$ cat config.mk
export PLATFORM = asap7
export DESIGN_NAME = dmem_arbiter
export DESIGN_NICKNAME = d
export VERILOG_FILES = /design/src/rtl/dmem_arbiter.sv
export SDC_FILE = /design/constraint.sdc
export NUM_CORES = 1
export LEC_CHECK = 0
export BUFFER_PORTS_ARGS = -buffer_cell BUFx2_ASAP7_75t_R
export CORE_MARGIN = 0.75
export CORE_UTILIZATION = 35
export CORNER = TC
export DETAILED_ROUTE_END_ITERATION = 6
export PLACE_DENSITY = 0.73
export SLEW_MARGIN = 30
export SYNTH_ARGS = -nofsm -noshare
export SYNTH_HDL_FRONTEND = slang
export SYNTH_SLANG_ARGS = --single-unit
export TNS_END_PERCENT = 30
$ cat constraint.sdc
# times in ps, capacitances in fF
create_clock -name clk -period 740 [get_ports clk]
set_input_delay 111 -clock clk [delete_from_list [all_inputs] [get_ports clk]]
set_output_delay 111 -clock clk [all_outputs]
set_load 2 [all_outputs]
$ cat src/rtl/dmem_arbiter.sv
// dmem_arbiter: zero-fills the data RAM after reset, then shares its single
// port between the CPU data port and a debug/loader port with round-robin
// priority on contention.
module dmem_arbiter #(
    parameter int unsigned ADDR_W         = 8,
    parameter int unsigned DATA_W         = 32,
    parameter bit          CLEAR_ON_RESET = 1'b1
) (
    input  logic              clk,
    input  logic              rst,

    // CPU data port
    input  logic              cpu_req,
    input  logic              cpu_we,
    input  logic [31:0]       cpu_addr,
    input  logic [DATA_W-1:0] cpu_wdata,
    output logic [DATA_W-1:0] cpu_rdata,
    output logic              cpu_stall,

    // debug / loader port
    input  logic              dbg_req,
    input  logic              dbg_we,
    input  logic [ADDR_W-1:0] dbg_addr,
    input  logic [DATA_W-1:0] dbg_wdata,
    output logic [DATA_W-1:0] dbg_rdata,
    output logic              dbg_ack,

    // RAM port
    output logic              mem_we,
    output logic [ADDR_W-1:0] mem_a,
    output logic [DATA_W-1:0] mem_d,
    input  logic [DATA_W-1:0] mem_spo,

    output logic              busy_clear
);

    typedef enum logic {
        ST_CLEAR = 1'b0,
        ST_RUN   = 1'b1
    } state_t;

    localparam state_t            RESET_STATE = CLEAR_ON_RESET ? ST_CLEAR : ST_RUN;
    localparam logic [ADDR_W-1:0] CNT_LAST    = '1;

    state_t              state_q, state_d;
    logic [ADDR_W-1:0]   clr_cnt_q, clr_cnt_d;
    logic                prio_q, prio_d;
    logic                dbg_ack_q, dbg_ack_d;
    logic [DATA_W-1:0]   dbg_rdata_q, dbg_rdata_d;

    logic                dbg_live;
    logic                cpu_grant;
    logic                dbg_grant;

    // Only the word index of the CPU address reaches the RAM.
    logic unused_addr_bits;
    assign unused_addr_bits = ^cpu_addr[31:ADDR_W];

    // State, clear counter, priority pointer and debug response registers.
    always_ff @(posedge clk or posedge rst) begin
        if (rst) begin
            state_q     <= RESET_STATE;
            clr_cnt_q   <= '0;
            prio_q      <= 1'b0;
            dbg_ack_q   <= 1'b0;
            dbg_rdata_q <= '0;
        end else begin
            state_q     <= state_d;
            clr_cnt_q   <= clr_cnt_d;
            prio_q      <= prio_d;
            dbg_ack_q   <= dbg_ack_d;
            dbg_rdata_q <= dbg_rdata_d;
        end
    end

    // Next-state, arbitration and RAM port steering.
    always_comb begin
        state_d     = state_q;
        clr_cnt_d   = clr_cnt_q;
        prio_d      = prio_q;
        dbg_ack_d   = 1'b0;
        dbg_rdata_d = dbg_rdata_q;
        dbg_live    = 1'b0;
        cpu_grant   = 1'b0;
        dbg_grant   = 1'b0;
        mem_we      = 1'b0;
        mem_a       = '0;
        mem_d       = '0;

        case (state_q)
            ST_CLEAR: begin
                mem_we    = 1'b1;
                mem_a     = clr_cnt_q;
                clr_cnt_d = clr_cnt_q + ADDR_W'(1);
                if (clr_cnt_q == CNT_LAST) begin
                    state_d = ST_RUN;
                end
            end

            ST_RUN: begin
                // A request still high during its own ack cycle is stale.
                dbg_live = dbg_req & ~dbg_ack_q;

                if (cpu_req && dbg_live) begin
                    // Contested: pointer holder wins, pointer passes to loser.
                    cpu_grant = ~prio_q;
                    dbg_grant = prio_q;
                    prio_d    = ~prio_q;
                end else begin
                    cpu_grant = cpu_req;
                    dbg_grant = dbg_live;
                end

                if (cpu_grant) begin
                    mem_we = cpu_we;
                    mem_a  = cpu_addr[ADDR_W-1:0];
                    mem_d  = cpu_wdata;
                end else if (dbg_grant) begin
                    mem_we      = dbg_we;
                    mem_a       = dbg_addr;
                    mem_d       = dbg_wdata;
                    dbg_ack_d   = 1'b1;
                    dbg_rdata_d = mem_spo;
                end
            end

            default: begin
                state_d = RESET_STATE;
            end
        endcase

        cpu_stall = cpu_req & ~cpu_grant;

        // No RAM write may slip through while reset is held.
        if (rst) begin
            mem_we = 1'b0;
        end
    end

    assign cpu_rdata  = mem_spo;
    assign dbg_rdata  = dbg_rdata_q;
    assign dbg_ack    = dbg_ack_q;
    assign busy_clear = (state_q == ST_CLEAR);

endmodule

* Word level (Yosys, flattened, before mapping)
Index checks and enable logic that the tools add are counted.
W data, S select, Z words.
** Cells by class
- Reduce and logical (&&, ||, !) cells :: 3
- Equality and inequality tests :: 1
- Bitwise operators :: 7
- Muxes and demuxes :: 20
- $add $sub $neg :: 1
** Operators with widths (count)
- $mux W32 :: 3
- $mux W8 :: 2
- $pmux W8 S2 :: 1
- $mux W1 :: 13
- $add A8 B1 Y8 const B :: 1
- $eq A8 B8 Y1 const B :: 1
- $not A1 Y1 :: 5
- $reduce_and A3 Y1 :: 1
- $and A1 B1 Y1 :: 2
- $pmux W1 S2 :: 1
- $reduce_and A2 Y1 :: 1
- $logic_and A1 B1 Y1 :: 1
** Word-level totals
- Output and inout port bits :: 108
- Input port bits :: 142
- Register bits :: 43
- Logic and storage cells :: 37

* Longest topological paths before layout
- Depth in word-level cells :: 9
- Gate-level depth with buffers :: 6
- Depth with buffers taken out :: 3

* Least setup slack after synthesis
No wires, ideal clock.
- Path kind :: input to output
- Start :: input rst
- End :: output mem_we
- Data required time :: 629.0 ps
- Cell stages on the path :: 2
- Setup slack :: 321.9 ps
- Path buffers :: 0
- Arrival :: 307.1 ps
- Cells stage by stage :: INVx1 -> OA31x2
** On the way
- Cells in the longest elaborated chain, start to end :: 1
** RTL lines
- start, declared :: line 10 : input logic rst,
- $mux W1 :: line 135 : if (rst) begin
- end, declared :: line 29 : output logic mem_we,
No other way between the ends.

* Worst setup path after layout
- Start :: register state_q
- End :: output mem_a[6]
** On the way
- Cells in the longest elaborated chain, start to end :: 2
** RTL lines
- start, declared :: line 45 : state_t state_q, state_d;
- start signal, assigned :: line 68 : state_q <= state_d;
- $not A1 Y1
- $pmux W8 S2 (*) :: line 90 : case (state_q)
- end, declared :: line 30 : output logic [ADDR_W-1:0] mem_a,
Mark *: on every way between the ends. The rest lies on a longest branch, timed or not.

==> run summary <==
The max-slew violation count came to 0. The die span in y is 12.0 microns. The final setup TNS is 0 ps. The via count of the first global-routing pass is 3860. The first global-routing pass estimated 1720 microns of wire.

The clock period minus worst slack came out at 487 ps. The worst setup path startpoint is state_q. By count the netlist is led by BUFx2_ASAP7_75t_R (50), DFFASRHQNx1_ASAP7_75t_R (43), INVx1_ASAP7_75t_R (43), OR4x1_ASAP7_75t_R (37). After detailed routing, the number of vias per cell comes to 6.46.

In this run switching power makes up 37.0% of total power. Cells with a size suffix above 1 make up 56.9% of the layout. During placement, the flow inserted port buffers numbering 225. The area growth from synthesis to final layout is 44.5%. Sorting the synthesized cells by area gives the leading types as DFFASRHQNx1_ASAP7_75t_R (42%), OR4x1_ASAP7_75t_R (9.7%), AO32x1_ASAP7_75t_R (9.6%), BUFx2_ASAP7_75t_R (9.4%), OA21x2_ASAP7_75t_R (8.4%). The clock network burns 35.0% of the power. The path category of the worst min-delay check is flip-flop to flip-flop.

The H-tree depth came out at 2. The core area came out at 107 sq um. The actual transition at the worst max-transition pin is 186 ps. The final weighted congestion in routability-driven placement came out at 0.590. In this run the power spent charging and discharging nets is 0.0000342 W.

The maximum buffer depth of the clock tree came out at 2. The number of hold buffers added after CTS was 0. The worst hold margin came out at 66.1 ps.

For this configuration, the core starts out at a cell density of 36.0%. Setup violations remaining at the end of the flow were counted as 0. The worst setup path is of the flip-flop to output port kind. The number of distinct library cell variants in the gate-level netlist after synthesis came out at 25. Averaged over all synthesized cells, the footprint is 0.134 sq um. The CTS tree is built.

The worst setup path is launched from a flip-flop. The half-perimeter wire length after placement is 857 microns. For this design, the sink count on the clock tree is 43. TritonCTS created 5 clock buffers. The worst setup path is captured at an output port. The total length of routed wires came out at 1090 microns. The reported max-cap violation count is 0. Synthesis inferred 43 register bits. The netlist area before placement came out at 38.7 sq um. The dominant cell type by area after synthesis is DFFASRHQNx1_ASAP7_75t_R.

The library cell with the highest instance count after synthesis is BUFx2_ASAP7_75t_R. The buffer and inverter count on the worst path is 2. The number of standard cells after synthesis is 289. Setup repair after global routing left no endpoint under its margin.

CTS placed an instance of BUFx2_ASAP7_75t_R at the clock tree root. The largest incremental delay on the critical path came out at 102 ps. The power per unit of standard cell area is 1650 nW/um^2. The most used flip-flop cell after synthesis is DFFASRHQNx1_ASAP7_75t_R. The share of power burned in combinational logic is 23.3%. The worst pin sits at a relative slew slack of 41.8%. The worst-case IR drop observed on VDD is 0.000821 V. The cell with the largest stage delay on the worst path is OA211x2_ASAP7_75t_R. The clock transition at the registers of the reported paths came out at 43 ps. The post-detailed-route DRC marker count is 0.

The worst path required time is 629 ps. The initial DRC count came out at 78. The detail route stage leaves a number of antenna-violating nets equal to 0.

The number of iterations in the first detailed-routing pass is 4. The insertion delay to the later sink of the worst-skew pair is 58 ps. The ratio of final minimum period to clock period is 65.8%.

The sequential-to-total area share from yosys stat is 42.1%. The total number of yosys warnings came out at 1. The final antenna diode count is 0. In this run the static leakage power is 50.0 nW. Walking the worst path, the cells encountered are INVx4 > OA211x2 > AO222x2 > BUFx2. Data on the critical path arrives at its endpoint at 376 ps. The achievable clock frequency is 2050 MHz. The die boundary width is 12.0 microns.

The total number of vias is 3790. The cell type group with the largest total delay on the critical path is compound AO/OA/AOI/OAI gates. The final-stage net count came out at 652. The worst hold path startpoint is clr_cnt_q[6]. The average wire length per cell after detail routing came out at 1.85 microns. The number of buffers inserted by post-CTS setup repair is 0. The startpoint identified for the worst register-to-register timing path is state_q. The area enclosed by the die boundary is 144 sq um. In this run the worst path has a maximum fanout of 46.

The internal portion of the total power is 0.0000583 W. The pin count of the biggest net entering global routing is 47. Sequential cells account for 41.7% of the total power. The total count of hold-check failures in the final report came out at 0. The quantity of gates resized following cts came out at 0.

For the final database, setup skew stands at 6.87 ps. The sum of overflow across all layers after global routing came out at 0. The run finished with clean final reports. The share of flip-flops with an asynchronous set or reset after synthesis came out at 100%. The I/O pin count is 250. The total global-route track usage is 8.96%. The area share of the largest cell type after synthesis is 42.1%.

The count of standard-cell rows came out at 38.
[logic make-up (layout without fill, tap and decap cells)]
logic type	count (synthesis)	count (layout)	share of synthesized area, %
AOI/OAI and AO/OA	75	75	22.3
xor gates and xnor gates	9	9	3.73
buffers and inverters	102	282	16.5
DFF	43	43	42.1
other	1	43	0.113
and+or+nand+nor	59	59	15.2
[worst reg2reg max path, stage by stage (launching register included)]
cell,delay (ps)
DFFASRHQNx1_ASAP7_75t_R,80
INVx4_ASAP7_75t_R,40
AND3x1_ASAP7_75t_R,57
BUFx6f_ASAP7_75t_R,28
BUFx6f_ASAP7_75t_R,25
OA21x2_ASAP7_75t_R,25
[stage by stage]
stage | setup slack (ps) | std cells | total power, W | util, % | instance area [sq um]
2_1_floorplan | 322 | 331 | 0.0000497 | - | 40.6
3_3_place_gp | 253 | 576 | 0.0000615 | 51.1 | 55.0
3_5_place_dp | 274 | 579 | 0.0000617 | 51.5 | 55.4
4_1_cts | 256 | 587 | 0.0000932 | 52.1 | 56.0
5_1_grt | 241 | 587 | 0.0000964 | 52.1 | 56.0
6_report | 253 | 587 | 0.0000925 | 52.1 | 56.0
[cell type report]
| type | count | area (sq um) |
|---|---|---|
| flip-flops and latches | 43 | 16.3 |
| tie cells | 43 | 1.88 |
| well taps | 76 | 2.22 |
| inverters | 44 | 1.98 |
| clock buffers | 5 | 0.365 |
| multi-input cells | 143 | 16.0 |
| repair buffers | 230 | 17.0 |
| clock inverters | 3 | 0.233 |
| fillers | 568 | 51.5 |
[power by group through the flow]
stage                     Sequential, W  Clock (W)  Combinational [W]
final                         0.0000386  0.0000324          0.0000215
after global routing          0.0000385  0.0000351          0.0000227
after CTS                     0.0000386  0.0000330          0.0000216
after detailed placement      0.0000401          0          0.0000216
after global placement        0.0000401          0          0.0000214
after floorplan               0.0000401          0         0.00000957
[registers in the layout, summed over array words and instances, names as in the netlist]
name / cells
dbg_rdata: 32
clr_cnt_q: 8
dbg_ack: 1
prio_q: 1
state_q: 1
[placed cells by master (no fill, tap or decap), types with 4 or more instances in the layout]
| cell | n |
|---|---|
| TIEHIx1_ASAP7_75t_R | 43 |
| XNOR2x2_ASAP7_75t_R | 9 |
| AND3x1_ASAP7_75t_R | 4 |
| BUFx2_ASAP7_75t_R | 230 |
| AO221x1_ASAP7_75t_R | 7 |
| AND4x1_ASAP7_75t_R | 6 |
| INVx1_ASAP7_75t_R | 42 |
| OA21x2_ASAP7_75t_R | 32 |
| DFFASRHQNx1_ASAP7_75t_R | 43 |
| OR4x1_ASAP7_75t_R | 37 |
| AO32x1_ASAP7_75t_R | 32 |
[worst paths after layout]
path | cells after the start | slack, ps | end
min in group asynchronous | 2 | 95 | dbg_rdata[23]
max | 4 | 253 | mem_a[6]
max in group asynchronous | 2 | 610 | dbg_rdata[4]
max reg2reg | 5 | 469 | dbg_rdata[14]
min | 2 | 66 | state_q
min reg2reg | 2 | 66 | state_q
[per-layer routing]
layer / wire length (microns) / vias up / global-route usage, %
M2: 357 / 1911 / 16.6
M4: 191 / 88 / 7.01
M3: 477 / 377 / 17.1
M7: 0 / - / 0
M5: 62 / 0 / 3.60
M1: - / 1414 / -
M6: 0 / 0 / 0
No activity file was read; power rests on OpenSTA's default activity.
